File: src/rtl/bus_sequencer.sv
// Multi-cycle control FSM that sequences bus selects, register writes and ALU control.
// Define BUS_SEQ_MVNZ_EN to decode opcode 100 as mvnz; otherwise it decodes as a NOP.
module bus_sequencer #(
    parameter int NREGS = 8,
    parameter int IR_W  = 9
) (
    input  logic             clock,
    input  logic             resetn,
    input  logic             run,
    input  logic [IR_W-1:0]  instr,
    input  logic             g_nz,
    output logic             imediate_select,
    output logic             r_select,
    output logic [NREGS-1:0] reg_select,
    output logic [NREGS-1:0] reg_in,
    output logic             a_in,
    output logic             g_in,
    output logic             addsub,
    output logic             busy,
    output logic             done
);

    localparam logic [1:0] T0 = 2'd0;
    localparam logic [1:0] T1 = 2'd1;
    localparam logic [1:0] T2 = 2'd2;
    localparam logic [1:0] T3 = 2'd3;

    localparam logic [2:0] OP_MV   = 3'b000;
    localparam logic [2:0] OP_MVI  = 3'b001;
    localparam logic [2:0] OP_ADD  = 3'b010;
    localparam logic [2:0] OP_SUB  = 3'b011;
`ifdef BUS_SEQ_MVNZ_EN
    localparam logic [2:0] OP_MVNZ = 3'b100;
`endif

    logic [1:0]       state;
    logic [IR_W-1:0]  ir;
    logic [2:0]       opcode;
    logic [2:0]       rx;
    logic [2:0]       ry;
    logic [NREGS-1:0] x_hot;
    logic [NREGS-1:0] y_hot;
    logic             is_arith;

    assign opcode   = ir[8:6];
    assign rx       = ir[5:3];
    assign ry       = ir[2:0];
    assign x_hot    = NREGS'(1) << rx;
    assign y_hot    = NREGS'(1) << ry;
    assign is_arith = (opcode == OP_ADD) || (opcode == OP_SUB);

`ifndef BUS_SEQ_MVNZ_EN
    logic unused_g_nz;
    assign unused_g_nz = g_nz;
`endif

    // run is only honoured in T0, so a held-high run starts the next instruction after done
    always_ff @(posedge clock) begin
        if (!resetn) begin
            state <= T0;
            ir    <= '0;
        end else begin
            case (state)
                T0: begin
                    if (run) begin
                        ir    <= instr;
                        state <= T1;
                    end
                end
                T1:      state <= is_arith ? T2 : T0;
                T2:      state <= T3;
                T3:      state <= T0;
                default: state <= T0;
            endcase
        end
    end

    // Each state drives at most one bus source and at most one register write
    always_comb begin
        imediate_select = 1'b0;
        r_select        = 1'b0;
        reg_select      = '0;
        reg_in          = '0;
        a_in            = 1'b0;
        g_in            = 1'b0;
        addsub          = 1'b0;
        done            = 1'b0;
        busy            = (state != T0);
        case (state)
            T1: begin
                case (opcode)
                    OP_MV: begin
                        reg_select = y_hot;
                        reg_in     = x_hot;
                        done       = 1'b1;
                    end
                    OP_MVI: begin
                        imediate_select = 1'b1;
                        reg_in          = x_hot;
                        done            = 1'b1;
                    end
                    OP_ADD, OP_SUB: begin
                        reg_select = x_hot;
                        a_in       = 1'b1;
                    end
`ifdef BUS_SEQ_MVNZ_EN
                    OP_MVNZ: begin
                        if (g_nz) begin
                            reg_select = y_hot;
                            reg_in     = x_hot;
                        end
                        done = 1'b1;
                    end
`endif
                    default: done = 1'b1;
                endcase
            end
            T2: begin
                reg_select = y_hot;
                g_in       = 1'b1;
                addsub     = (opcode == OP_SUB);
            end
            T3: begin
                r_select = 1'b1;
                reg_in   = x_hot;
                done     = 1'b1;
            end
            default: ;
        endcase
    end

endmodule

File: config.mk
export PLATFORM = ihp-sg13g2
export DESIGN_NAME = bus_sequencer
export DESIGN_NICKNAME = d
export VERILOG_FILES = /design/src/rtl/bus_sequencer.sv
export SDC_FILE = /design/constraint.sdc
export NUM_CORES = 1
export LEC_CHECK = 0
export ABC_AREA = 1
export BUFFER_PORTS_ARGS = -buffer_cell sg13g2_buf_2
export CELL_PAD_IN_SITES_DETAIL_PLACEMENT = 1
export CELL_PAD_IN_SITES_GLOBAL_PLACEMENT = 1
export CORE_MARGIN = 22
export CORE_UTILIZATION = 35
export DETAILED_ROUTE_END_ITERATION = 8
export PLACE_DENSITY = 0.89
export SLEW_MARGIN = 20
export SYNTH_ARGS = -nofsm -noshare
export SYNTH_HDL_FRONTEND = slang
export SYNTH_SLANG_ARGS = --single-unit
File: constraint.sdc
create_clock -name clock -period 1.1 [get_ports clock]
set_clock_uncertainty 0.2 [all_clocks]
set_input_delay 0 -clock clock [delete_from_list [all_inputs] [get_ports clock]]
set_output_delay 0 -clock clock [all_outputs]
set_load 0.1 [all_outputs]
File: ihp-sg13g2_excerpts/config.mk
# From ihp-sg13g2/config.mk (excerpt)
# A value set with ?= is a default, which the design's own settings replace.
export DONT_USE_CELLS += \
sg13g2_lgcp_1 \
sg13g2_sighold \
sg13g2_slgcp_1 \
sg13g2_dfrbp_2
export CORE_MARGIN ?= 17.5
export PLACE_DENSITY ?= 0.65
export MIN_ROUTING_LAYER    ?= Metal2
export MAX_ROUTING_LAYER    ?= Metal5
File: ihp-sg13g2_excerpts/tech.lef
# From ihp-sg13g2/lef/sg13g2_tech.lef (excerpt)
LAYER Metal2
  TYPE ROUTING ;
  DIRECTION VERTICAL ;
  PITCH 0.48 ;
  WIDTH 0.20 ;
END Metal2
LAYER Metal3
  TYPE ROUTING ;
  DIRECTION HORIZONTAL ;
  PITCH 0.42 ;
  WIDTH 0.20 ;
END Metal3
LAYER Metal4
  TYPE ROUTING ;
  DIRECTION VERTICAL ;
  PITCH 0.48 ;
  WIDTH 0.20 ;
END Metal4
LAYER Metal5
  TYPE ROUTING ;
  DIRECTION HORIZONTAL ;
  PITCH 0.42 ;
  WIDTH 0.20 ;
END Metal5
# From ihp-sg13g2/lef/sg13g2_stdcell.lef (excerpt)
SITE CoreSite
  CLASS CORE ;
  SIZE 0.48 BY 3.78 ;
END CoreSite
File: ihp-sg13g2_excerpts/setRC.tcl
# From ihp-sg13g2/setRC.tcl (excerpt)
# kohm/um and pF/um, for estimates until the routed wires are extracted.
set_layer_rc -layer Metal2 -resistance 2.53519E-03 -capacitance 1.69121E-04
set_layer_rc -layer Metal3 -resistance 1.54329E-03 -capacitance 1.82832E-04
set_layer_rc -layer Metal4 -resistance 6.31424E-04 -capacitance 1.66454E-04
set_layer_rc -layer Metal5 -resistance 6.84051E-04 -capacitance 8.57431E-05
set_wire_rc -signal -resistance 2.07259E-03 -capacitance 1.73072E-04
set_wire_rc -clock -resistance 2.48603E-03 -capacitance 1.44812E-04
File: ihp-sg13g2_excerpts/cells.lib
/* Parts of the Liberty data used for synthesis and timing (excerpt, values as in the source).
   Cells: for some kinds of gate, the type with the most total area after synthesis (run 1). It also
   covers part of the worst setup path after synthesis (run 1). Delay tables are given for some arcs
   of that path. The other tables are samples, cut to their first index points. Everything else is
   left out. */
/* ihp-sg13g2/lib/sg13g2_stdcell_typ_1p20V_25C.lib */
library (sg13g2_stdcell_typ_1p20V_25C) {
  delay_model : table_lookup;
  capacitive_load_unit (1,pf);
  leakage_power_unit : "1pW";
  time_unit : "1ns";
  voltage_unit : "1V";
  nom_temperature : 25;
  nom_voltage : 1.2;
  operating_conditions (sg13g2_stdcell_typ_1p20V_25C) {
    process : 1;
    temperature : 25;
    voltage : 1.2;
  }
  lu_table_template (TIMING_DELAY_7x7ds1) {
    variable_1 : input_net_transition;
    variable_2 : total_output_net_capacitance;
  }
  power_lut_template (passive_POWER_7x1ds1) {
    variable_1 : input_transition_time;
  }
  cell (sg13g2_dfrbpq_1) {
    area : 48.9888;
    cell_leakage_power : 510.516;
    pin (Q) {
      direction : "output";
      function : "IQ";
    }
    pin (CLK) {
      direction : "input";
      capacitance : 0.00276968;
      internal_power () {
        rise_power (passive_POWER_7x1ds1) {
          index_1 ("0.0186, 0.0966, 0.174");
          values ( \
            "0.0110468, 0.0106605, 0.0106869" \
          );
        }
      }
    }
    pin (D) {
      direction : "input";
      capacitance : 0.00141962;
    }
    pin (RESET_B) {
      direction : "input";
      capacitance : 0.00508666;
    }
    ff (IQ,IQN) {
      clear : "RESET_B'";
      clocked_on : "CLK";
      next_state : "D";
    }
  }
  cell (sg13g2_inv_1) {
    area : 5.4432;
    pin (Y) {
      direction : "output";
      function : "!(A)";
      timing () {
        related_pin : "A";
        timing_sense : negative_unate;
        timing_type : combinational;
        cell_fall (TIMING_DELAY_7x7ds1) {
          index_1 ("0.0186, 0.0966, 0.174, 0.3294, 0.6408, 1.263, 2.5074");
          index_2 ("0.001, 0.0234, 0.039, 0.0648, 0.108, 0.18, 0.3");
          values ( \
            "0.0198838, 0.0721482, 0.106608, 0.163526, 0.258838, 0.417664, 0.68239", \
            "0.0396842, 0.11785, 0.155482, 0.21366, 0.309006, 0.467732, 0.732414", \
            "0.0504068, 0.151895, 0.196172, 0.259858, 0.357974, 0.517016, 0.781368", \
            "0.0639681, 0.20284, 0.259958, 0.33725, 0.447722, 0.613551, 0.87889", \
            "0.0825663, 0.278092, 0.355484, 0.457674, 0.59548, 0.788178, 1.07181", \
            "0.10692, 0.382434, 0.493138, 0.633677, 0.820791, 1.06594, 1.40599", \
            "0.138582, 0.518518, 0.678865, 0.883179, 1.1421, 1.4823, 1.92415" \
          );
        }
      }
    }
    pin (A) {
      direction : "input";
      capacitance : 0.00286745;
    }
  }
  cell (sg13g2_nand4_1) {
    area : 10.8864;
    cell_leakage_power : 91.5718;
    pin (Y) {
      direction : "output";
      function : "!(A*B*C*D)";
    }
    pin (A) {
      direction : "input";
      capacitance : 0.00287103;
    }
    pin (B) {
      direction : "input";
      capacitance : 0.00301034;
    }
    pin (C) {
      direction : "input";
      capacitance : 0.00302907;
    }
    pin (D) {
      direction : "input";
      capacitance : 0.00299934;
    }
  }
  cell (sg13g2_nor2_1) {
    area : 7.2576;
    pin (Y) {
      direction : "output";
      function : "!(A+B)";
      timing () {
        related_pin : "B";
        timing_sense : negative_unate;
        timing_type : combinational;
        cell_rise (TIMING_DELAY_7x7ds1) {
          index_1 ("0.0186, 0.0966, 0.174, 0.3294, 0.6408, 1.263, 2.5074");
          index_2 ("0.001, 0.0234, 0.039, 0.0648, 0.108, 0.18, 0.3");
          values ( \
            "0.0354437, 0.167884, 0.257977, 0.406183, 0.654438, 1.06774, 1.75696", \
            "0.0583183, 0.203188, 0.293381, 0.442158, 0.690831, 1.10461, 1.79402", \
            "0.0706742, 0.236449, 0.327929, 0.476635, 0.725244, 1.14, 1.82824", \
            "0.0875366, 0.294866, 0.395804, 0.54924, 0.798443, 1.21217, 1.90141", \
            "0.110238, 0.382659, 0.507416, 0.682432, 0.944948, 1.36212, 2.05097", \
            "0.139966, 0.503209, 0.664244, 0.885028, 1.19355, 1.64636, 2.34522", \
            "0.178398, 0.659607, 0.878351, 1.16965, 1.5666, 2.11326, 2.89652" \
          );
        }
      }
    }
    pin (A) {
      direction : "input";
      capacitance : 0.00304068;
    }
    pin (B) {
      direction : "input";
      capacitance : 0.00291906;
    }
  }
  cell (sg13g2_nor4_1) {
    area : 10.8864;
    cell_leakage_power : 99.7618;
    pin (Y) {
      direction : "output";
      function : "!(A+B+C+D)";
    }
    pin (A) {
      direction : "input";
      capacitance : 0.00298675;
    }
    pin (B) {
      direction : "input";
      capacitance : 0.003003;
    }
    pin (C) {
      direction : "input";
      capacitance : 0.00297233;
    }
    pin (D) {
      direction : "input";
      capacitance : 0.00283259;
    }
  }
}
* Use of the excerpt's cells after synthesis (run 1)
** Instances and area
- dfrbpq_1 :: count 11, total area 538.9 µm²
- nand4_1 :: count 16, total area 174.2 µm²
- nor4_1 :: count 9, total area 98.0 µm²
- inv_1 :: count 15, total area 81.6 µm²
- nor2_1 :: count 4, total area 29.0 µm²
- types not in the excerpt (14) :: count 45, total area 433.6 µm²
- all cells :: count 100, total area 1355.4 µm²

* Slew, load and delay along the worst setup path after synthesis (run 1)
OpenSTA, ideal clock, no wires.
** Start of the path
- Kind :: reg-to-output
- Launch clock arrival :: 0.0000 ns
** Arc by arc
- dfrbpq_1 :: pins CLK->Q, edges rise->rise, input transition 0.0000 ns, fanout 5, output load 0.0204 pF, arc delay 0.2037 ns, arrival at the output 0.2037 ns
- inv_1 :: pins A->Y, edges rise->fall, input transition 0.0915 ns, fanout 2, output load 0.0058 pF, arc delay 0.0550 ns, arrival at the output 0.2586 ns
- nor2_1 :: pins B->Y, edges fall->rise, input transition 0.0380 ns, fanout 2, output load 0.1029 pF, arc delay 0.6343 ns, arrival at the output 0.8929 ns
- inv_1 :: pins A->Y, edges rise->fall, input transition 0.8457 ns, fanout 2, output load 0.0082 pF, arc delay 0.1620 ns, arrival at the output 1.0549 ns
- nor4_1 :: pins D->Y, edges fall->rise, input transition 0.1424 ns, fanout 1, output load 0.1000 pF, arc delay 1.2840 ns, arrival at the output 2.3390 ns
** At the end point
- Arrival time :: 2.3390 ns
- Data required time :: 0.9000 ns
- Path slack :: -1.4390 ns

==> summary.md, run 1 <==
| Metric | Value |
|---|---|
| Status | stopped before the end |
| Fail Step | global routing (5_1_grt) |
| Tool error | [ERROR DPL-0033] detailed placement checks failed during check placement. |
| Most common library cells after synthesis | nand4_1, inv_1, dfrbpq_1, a21oi_1 |
| Cell count after synthesis | 100 |
| Clock Tree Root | buf_2 |
| Antenna violations before repair | 0 |
| I/O pin cnt | 36 |
| Primary FF master, synth | dfrbpq_1 |
| Synth Warn # | 1 |
| Clk buf depth | 2 |
| Pre-CTS setup slack | -0.0734 ns |
| Worst EP post-GRT repair | reg_select[4] |
| # H-tree levels | 1 |
| Post-synthesis sequential area ratio | 39.8% |
| Die Width | 106 microns |
| DP Wirelength | 3.93 mm |
| Synthesis-stage register bit count | 11 |
| WEP type | primary output |
| Syn Std Cell Area | 0.00136 sq mm |
| TritonCTS buffer count | 3 |
| Count leader, synth | nand4_1 |
| # rows | 16 |
| Die Ht | 106 microns |
| Synth area leaders | dfrbpq_1, nand4_1, nor4_1, a21oi_1, inv_1 |
| Synth area leader | dfrbpq_1 |
| Count of clock tree sinks | 11 |
| Syn Area/Cell | 13.6 sq um |
| GPL Wtd Cong | 0.517 |
| Starting Density | 36.2% |
| Share of the synthesized area in the top cell type | 39.8% |
| Post-synth cell types | 19 |
| Largest net degree at the start of global routing | 9 |
| Port Buffers | 34 |
==> logic make-up after synthesis <==
group           share of synthesized area (%)
simple gates                             33.9
buf+inv                                  12.0
compound gates                           13.8
flops                                    39.8
other cells                             0.535
==> per-stage QoR <==
step | utilization [%] | hold WS (ns) | area, sq um | TNS, ns | cells
floorplan | - | -0.0892 | 1570 | -5.38 | 110
global placement | 67.3 | -0.0132 | 2520 | 0 | 156
detailed placement | 67.3 | -0.00326 | 2520 | -0.251 | 156
CTS | 76.9 | 0.148 | 2880 | -3.07 | 182
==> what timing repair did <==
action / in CTS
setup endpoints to repair: 22
resized for setup: 14
hold endpoints to repair: 11
hold buffers: 11
setup buffers: 11
pin swaps: 10
cloned: 0
==> run 2: changes to the inputs <==
- CELL_PAD_IN_SITES_DETAIL_PLACEMENT: 1 -> default
- CELL_PAD_IN_SITES_GLOBAL_PLACEMENT: 1 -> default
- CORE_AREA: default -> 22 22 113 116
- CORE_MARGIN: 22 -> default
- CORE_UTILIZATION: 35 -> default
- DIE_AREA: default -> 0 0 135 138
- PLACE_DENSITY: 0.89 -> default
- PLACE_DENSITY_LB_ADDON: default -> 0.15
==> summary.md, run 2 <==
| Metric | Value |
|---|---|
| Status | complete, but fails checks |
| Failing checks | setup timing |
| Die Width | 135 microns |
| Synth area leader | dfrbpq_1 |
| Die Ht | 138 microns |
| Metal4 wire len | 30 microns |
| Layout cell share with drive strength beyond 1 | 44.0% |
| Maximum capacitance violations | 0 |
| FF-to-FF setup slack | 0 ns |
| Clk Latency, worst-skew pair | 0.17 ns |
| Post-synthesis sequential area ratio | 39.8% |
| Largest reg by FF count | ir |
| Total power | 1.24 mW |
| Worst-path clk slew | 0.04 ns |
| Pre-CTS setup slack | -0.0312 ns |
| Max FFs per register | 9 |
| DP Wirelength | 3.53 mm |
| Area grow syn2layout | 120% |
| ANT nets after route | 0 |
| Vias in the first global route | 1005 |
| CP Launch Point | ir[8] |
| Worst Path Required | 0.90 ns |
| Final hold vios | 0 |
| Tapcells | 0 |
| Slew HR | 91.0% |
| Max FO, Critical Path | 8 |
| Gr usage total | 3.21% |
| WP data arrival | 1.07 ns |
| Syn Std Cell Area | 0.00136 sq mm |
| Max-fanout violation count | 0 |
| Final setup vio count | 17 |
| Final Cycle Share | 115% |
| Maximum vdd ir drop | 5.94 mV |
| Most common library cells after synthesis | nand4_1, inv_1, dfrbpq_1, a21oi_1 |
| Die Area | 0.0186 sq mm |
| Largest net degree at the start of global routing | 9 |
| RSZ-0062 raised after global routing | true |
| # H-tree levels | 1 |
| Cell count after synthesis | 100 |
| Total grt overflow | 0 |
| Clock Tree Root | buf_4 |
| Crit start category | flop |
| Hold WC Path Type | reg2reg |
| Nets | 196 |
| I/O pin cnt | 36 |
| Share of the synthesized area in the top cell type | 39.8% |
| Synth area leaders | dfrbpq_1, nand4_1, nor4_1, a21oi_1, inv_1 |
| DRT Metal2 WL | 2.06 mm |
| Starting Density | 16.5% |
| P_leak | 366 nW |
| Fmax | 790 MHz |
| Via Count | 947 |
| Final Max Slew Viols | 0 |
| Routed WL | 4.35 mm |
| Fillers | 528 |
| DRC viols | 0 |
| WHS | 0.159 ns |
| Min cycle time layout | 1.27 ns |
| Post-synth cell types | 19 |
| Least-Margin Pin Slew | 0.225 ns |
| Primary FF master, synth | dfrbpq_1 |
| Count of clock tree sinks | 11 |
| WL per Instance | 23.9 microns |
| Power per standard cell area | 415 mW/mm^2 |
| TritonRoute pass-1 iters | 4 |
| TritonCTS buffer count | 3 |
| Final WS setup | -0.167 ns |
| Vias/cell | 5.20 |
| GPL Wtd Cong | 0.515 |
| Synth Warn # | 1 |
| Count leader, synth | nand4_1 |
| CTS tree | built |
| Port Buffers | 34 |
| Iteration-0 DRC Markers | 36 |
| Antenna violations before repair | 0 |
| Most common cell after layout, fill and taps aside | buf_1 |
| Syn Area/Cell | 13.6 sq um |
| Core box area | 0.00823 sq mm |
| Clk buf depth | 2 |
| Type of destination of the critical path | primary output |
| First-pass GRT wire length | 6.59 mm |
| Synthesis-stage register bit count | 11 |
| RR Startpoint | state[0] |
| ANT cells | 0 |
| # rows | 24 |
| Worst Hold Launch | ir[6] |
| WL Metal3 | 2.27 mm |
| WS Path Type | reg2out |
| Largest registers | ir: 9 flops, state: 2 flops |
| Commonest non-fill, non-tap cells in the layout | buf_1, buf_2, nand4_1, buf_16, inv_1 |
-- run 2: cell counts after synthesis --
Identical to the previous run, type by type.
-- run 2: layout make-up --
type,instances,area [sq um],area share [%]
Sequential cell,11,544,18.2
Multi-Input combinational cell,67,789,26.4
Clock buffer,3,43.5,1.46
Tie cell,11,79.8,2.67
Inverter,15,90.7,3.04
Timing Repair Buffer,74,1430,48.0
Clock inverter,1,5.44,0.182
-- run 2: stage by stage --
step                setup TNS, ns  instance area (sq um)  instances  utilization (%)
floorplan                   -5.38                   1570        110                -
detailed placement        -0.0598                   2580        160             31.3
global placement                0                   2580        160             31.3
global route                -3.82                   2990        182             36.3
finish                      -2.19                   2990        182             36.3
CTS                         -2.27                   2900        179             35.2
-- run 2: path summary, 6_finish.rpt --
kind | depth (start not counted) | end
max | 7 | reg_select[6]
min | 2 | ir[6]
max reg2reg | 6 | ir[3]
min reg2reg | 2 | ir[6]
-- run 2: critical path, cell delays in order (launching register included) --
cell	delay [ns]
dfrbpq_2	0.19
nor2_2	0.08
buf_1	0.08
nand3_1	0.09
nand2_2	0.10
nand4_1	0.16
nand2_2	0.10
buf_16	0.10
-- run 2: logic make-up (layout without fill, tap and decap cells) --
kind of cell           after synthesis  in the layout  synth area share, %
AND/OR/NAND/NOR                     47             47                 33.9
AO/OA/AOI/OAI                       20             20                 13.8
other                                1             11                0.535
flip-flops                          11             11                 39.8
buffers and inverters               21             93                 12.0
-- run 2: repair_timing --
| item | 4_1_cts | 5_1_grt |
|---|---|---|
| endpoints found under the setup margin | 19 | 29 |
| hold endpoints to repair | 10 | 0 |
| hold buffers | 11 | 0 |
| setup buffers | 4 | 3 |
| pin swaps | 12 | 10 |
| resized for setup | 10 | 10 |
-- run 2: power by group --
part           internal, mW  total (mW)  switching (mW)
registers             0.587       0.605          0.0177
clock network         0.103       0.186          0.0830
logic                 0.189       0.449           0.259
-- run 2: per-layer routing --
metal | part of all wire, % | up-vias | global-route usage (%)
Metal2 | 47 | 415 | 6.86
Metal1 | - | 520 | -
Metal3 | 52 | 12 | 6.03
Metal5 | 0 | - | 0
Metal4 | 0.69 | 0 | 0
Power figures use the tool's default switching activity.
==> run 3: changes to the inputs <==
--- a/config.mk
+++ b/config.mk
@@ -11,5 +11,4 @@
 export DETAILED_ROUTE_END_ITERATION = 8
 export DIE_AREA = 0 0 135 138
-export PLACE_DENSITY_LB_ADDON = 0.15
 export SLEW_MARGIN = 20
 export SYNTH_ARGS = -nofsm -noshare
--- a/constraint.sdc
+++ b/constraint.sdc
@@ -3,3 +3,3 @@
 set_input_delay 0 -clock clock [delete_from_list [all_inputs] [get_ports clock]]
 set_output_delay 0 -clock clock [all_outputs]
-set_load 0.1 [all_outputs]
+set_load 0.02 [all_outputs]
==> summary.md, run 3 (same netlist as run 2, synthesis figures left out) <==
| Metric | Value |
|---|---|
| Pre-CTS setup slack | 0.0405 ns |
| Largest net degree at the start of global routing | 9 |
| Iteration-0 DRC Markers | 32 |
| Worst-path clk slew | 0.05 ns |
| Nets | 192 |
| Min cycle time layout | 1.17 ns |
| Core box area | 0.00823 sq mm |
| Max FFs per register | 9 |
| Final setup vio count | 25 |
| Max-fanout violation count | 0 |
| Delay-heaviest family, CP | buffers and inverters |
| I/O pin cnt | 36 |
| Vias in the first global route | 915 |
| Worst Path Required | 0.90 ns |
| Clock Tree Root | buf_4 |
| Setup TNS | -1.16 ns |
| Max FO, Critical Path | 6 |
| Area grow syn2layout | 69.1% |
| CP Buf/Inv Count | 3 |
| # H-tree levels | 1 |
| WP data arrival | 0.97 ns |
| Fmax | 854 MHz |
| Vias/cell | 4.90 |
| Die Ht | 138 microns |
| Final Cycle Share | 106% |
| CTS tree | built |
| TritonCTS buffer count | 3 |
| First-pass GRT wire length | 5.70 mm |
| Clk Latency, worst-skew pair | 0.17 ns |
| Die Width | 135 microns |
| Tapcells | 0 |
| WS Path Type | reg2out |
| WL per Instance | 22.2 microns |
| Crit-path max cell delay | 0.20 ns |
| DP Wirelength | 3.06 mm |
| Least-Margin Pin Slew | 0.205 ns |
| RSZ-0062 raised after global routing | true |
| Power per standard cell area | 474 mW/mm^2 |
| Die Area | 0.0186 sq mm |
| Commonest non-fill, non-tap cells in the layout | buf_2, nand4_1, buf_1 |
| Port Buffers | 34 |
| GPL Wtd Cong | 0.512 |
| ANT nets after route | 0 |
| Slowest stage cell, crit path | dfrbpq_2 |
| Largest registers | ir: 9 flops, state: 2 flops |
| Hold WC Path Type | reg2reg |
| Final WS setup | -0.0713 ns |
| Top cell by count, worst path | buf_2 |
| Most common cell after layout, fill and taps aside | buf_2 |
| Critical path, cell by cell | nor2_2 -> buf_2 -> a21oi_2 -> buf_8 -> nor4_2 -> buf_2 |
| Status | complete, but fails checks |
| P_leak | 382 nW |
| # rows | 24 |
| Largest reg by FF count | ir |
| Final hold vios | 0 |
| Routed WL | 3.94 mm |
| Failing checks | setup timing |
| Metal4 Use GR | 0% |
| Metal2 Usage GRT | 6.32% |
| Layout cell share with drive strength beyond 1 | 41.6% |
| Type of destination of the critical path | primary output |
| Final Max Slew Viols | 0 |
| Maximum capacitance violations | 0 |
| DRC viols | 0 |
| Clk buf depth | 2 |
| Maximum vdd ir drop | 4.15 mV |
| Count of clock tree sinks | 11 |
| Via Count | 872 |
| Antenna violations before repair | 0 |
| GR Util Metal3 | 4.94% |
| Slew HR | 91.8% |
| Total grt overflow | 0 |
| Gr usage total | 2.78% |
| Crit start category | flop |
| TritonRoute pass-1 iters | 4 |
| Starting Density | 16.5% |
| GRT Max-Usage Layer | Metal2 |
| ANT cells | 0 |
-- run 3: cell types whose count changed in the layout (fill, tap and decap cells not counted), sizes merged --
| cell | change |
|---|---|
| buf | -5 |
| dlygate4sd3 | +1 |
-- run 3: cell type report --
type	instances	area (sq um)
clock buffers	3	43.5
clock inverters	1	5.44
fillers	582	5940
inverters	15	92.5
multi-input cells	67	757
flip-flops and latches	11	546
tie cells	11	79.8
repair buffers	70	767
-- run 3: path summary, 6_finish.rpt --
path / from / to / slack (ns) / cells after the start
worst min register to register: ir[7] / ir[7] / 0.13 / 2
worst max-delay path: ir[8] / reg_in[2] / -0.07 / 6
worst max register to register: state[0] / ir[0] / -0.04 / 7
worst min-delay path: ir[7] / ir[7] / 0.13 / 2
-- run 3: stage by stage --
stage	total power [mW]	instance area, sq um	hold slack, ns	cells	util, %
global placement	0.794	1760	-0.0100	150	21.4
finish	1.09	2290	0.128	178	27.8
floorplan	0.731	1430	-0.0892	110	-
detailed placement	0.800	1760	-0.0104	150	21.4
global route	1.13	2290	0.145	178	27.8
CTS	1.05	2150	0.124	175	26.1
-- run 3: metal layers --
| layer | vias up | part of all wire (%) | routed length [microns] |
|---|---|---|---|
| Metal3 | 4 | 43 | 1710 |
| Metal4 | 0 | 0.51 | 20 |
| Metal5 | - | 0 | 0 |
| Metal1 | 512 | - | - |
| Metal2 | 356 | 56 | 2210 |
-- run 3: worst min-delay path: cells and delay by family (launching register included) --
| kind | cells | cell delay [ns] |
|---|---|---|
| flops | 1 | 0.20 |
| compound gates | 1 | 0.06 |
| buf+inv | 1 | 0.05 |
-- run 3: repair_timing --
item,in CTS,in global routing
pin swaps,10,9
endpoints found under the setup margin,17,27
resized for setup,15,17
setup buffers,9,3
hold buffers,12,1
endpoints found under the hold margin,11,5
-- run 3: report_power, final --
part	internal (mW)	switching (mW)	total, mW
combinational	0.126	0.158	0.284
clock	0.103	0.0914	0.195
sequential	0.587	0.0191	0.606
==> run 4: changes to the inputs <==
- CELL_PAD_IN_SITES_DETAIL_PLACEMENT: default -> 2
- CELL_PAD_IN_SITES_GLOBAL_PLACEMENT: default -> 2
- PLACE_DENSITY_LB_ADDON: default -> 0.1
==> summary.md, run 4 (same netlist as run 2, synthesis figures left out) <==
| Metric | Value |
|---|---|
| Worst-path clk slew | 0.05 ns |
| P_leak | 380 nW |
| CP endpoint | reg_in[1] |
| Combinational share of power | 25.4% |
| Failing checks | setup timing |
| Power per standard cell area | 486 mW/mm^2 |
| Most common cell after layout, fill and taps aside | buf_2 |
| Via Count | 909 |
| Core box area | 0.00823 sq mm |
| CTS tree | built |
| DRC viols | 0 |
| Critical path, cell by cell | buf_2 -> nand2_1 -> inv_1 -> a21oi_2 -> buf_8 -> nor4_2 -> buf_2 |
| Die Area | 0.0186 sq mm |
| GPL Wtd Cong | 0.497 |
| Iteration-0 DRC Markers | 54 |
| Min cycle time layout | 1.17 ns |
| Max FO, Critical Path | 8 |
| Clock share of power | 18.8% |
| Worst path depth | 7 |
| Largest net degree at the start of global routing | 9 |
| Starting Density | 16.5% |
| WS Path Type | reg2out |
| FF-to-FF setup slack | 0.02 ns |
| Capture point of the worst reg-to-reg path | ir[3] |
| Top cell by count, worst path | buf_2 |
| WL Metal3 | 1.84 mm |
| Final Max Slew Viols | 0 |
| Fmax | 851 MHz |
| Die Ht | 138 microns |
| Total grt overflow | 0 |
| TritonRoute pass-1 iters | 4 |
| Antenna violations before repair | 0 |
| # rows | 24 |
| Tapcells | 0 |
| Gr usage total | 3.36% |
| TritonCTS buffer count | 3 |
| Commonest non-fill, non-tap cells in the layout | buf_2, nand4_1, buf_1 |
| Max FFs per register | 9 |
| DP Wirelength | 3.61 mm |
| Metal4 wire len | 13 microns |
| Final Cycle Share | 107% |
| Least-Margin Pin Slew | 0.209 ns |
| Flop pwr share | 55.8% |
| I/O pin cnt | 36 |
| Largest reg by FF count | ir |
| Die Width | 135 microns |
| Layout cell share with drive strength beyond 1 | 40.3% |
| Vias in the first global route | 996 |
| Count of clock tree sinks | 11 |
| Inst Count DP | 154 |
| ANT cells | 0 |
| Worst r2r path cells | 6 |
| Crit-path max cell delay | 0.22 ns |
| WP data arrival | 0.97 ns |
| Final WS setup | -0.0748 ns |
| Clk Latency, worst-skew pair | 0.17 ns |
| Maximum vdd ir drop | 3.31 mV |
| Type of destination of the critical path | primary output |
| ANT nets after route | 0 |
| Nets | 190 |
| # H-tree levels | 1 |
| DRT Metal2 WL | 2.70 mm |
| Slew HR | 91.7% |
| Max-fanout violation count | 0 |
| Sw Share | 25.9% |
| Area grow syn2layout | 65.1% |
| Psw | 0.281 mW |
| Maximum capacitance violations | 0 |
| Vias/cell | 5.16 |
| Delay-heaviest family, CP | buffers and inverters |
| CP Buf/Inv Count | 4 |
| First-pass GRT wire length | 6.92 mm |
| Largest registers | ir: 9 flops, state: 2 flops |
| Routed WL | 4.56 mm |
| Clk buf depth | 2 |
| CP Launch Point | state[0] |
| RR Startpoint | state[0] |
| Slowest stage cell, crit path | dfrbpq_2 |
| Crit start category | flop |
| Port Buffers | 34 |
| Clock Tree Root | buf_4 |
| Hold WC Path Type | reg2reg |
| Post-placement cell area | 0.00180 sq mm |
| Fillers | 617 |
| Final setup vio count | 16 |
| Final hold vios | 0 |
| Cell Int Power | 0.805 mW |
| Worst Path Required | 0.90 ns |
| Finished Cell Area | 0.00224 sq mm |
| Status | complete, but fails checks |
| Post-route insts no fill | 176 |
| RSZ-0062 raised after global routing | true |
| WL per Instance | 25.9 microns |
## run 4: tightest hold or removal path, stage by stage, from the launching register on
cell and delay, ns:
dfrbpq_2 0.21, inv_1 0.04, a21oi_1 0.05
## run 4: repair_timing
action,CTS,global route
endpoints found under the setup margin,17,25
pin swaps,6,6
setup buffers,6,1
resized for setup,19,8
hold buffers,11,0
hold endpoints to repair,10,0
## run 4: final cells by class
cell class | instances | area [sq um] | area share, %
multi-input combinational | 67 | 751 | 33.6
timing repair buffer | 68 | 720 | 32.2
sequential | 11 | 546 | 24.4
inverter | 15 | 90.7 | 4.06
tie | 11 | 79.8 | 3.57
clock buffer | 3 | 43.5 | 1.95
clock inverter | 1 | 5.44 | 0.243
## run 4: stage by stage
step                total power [mW]  TNS, ns  hold WS (ns)  setup WS, ns  utilization (%)
global placement               0.811        0       0.00552        0.0434             21.8
global route                    1.15    -2.53         0.168        -0.162             27.2
detailed placement             0.817        0       0.00939        0.0265             21.8
finish                          1.09   -0.977         0.132       -0.0748             27.2
CTS                             1.09    -1.08         0.135       -0.0857             26.7
floorplan                      0.731        0       -0.0892        0.0650                -
## run 4: worst min path at each step
stage | start | endpoint | slack (ns) | cells past startpoint
finish | ir[8] | ir[8] | 0.13 | 2
global route | ir[8] | ir[8] | 0.17 | 2
CTS | ir[8] | ir[8] | 0.13 | 2
detailed placement | run | state[0] | 0.009 | 3
global placement | instr[8] | ir[8] | 0.006 | 3
floorplan | run | state[0] | -0.09 | 2
## run 4: metal layers
metal   GRT usage, %  vias up  part of all wire, %
Metal3          4.96        4                   40
Metal4             0        0                 0.29
Metal1             -      506                    -
Metal5             0        -                    0
Metal2          8.89      399                   59
## run 4: power by group through the flow
stage          Combinational [mW]  Sequential (mW)  Clock (mW)
6_report                    0.276            0.607       0.204
3_3_place_gp                0.204            0.608           0
4_1_cts                     0.267            0.605       0.219
3_5_place_dp                0.208            0.609           0
2_1_floorplan               0.127            0.604           0
5_1_grt                     0.304            0.609       0.233
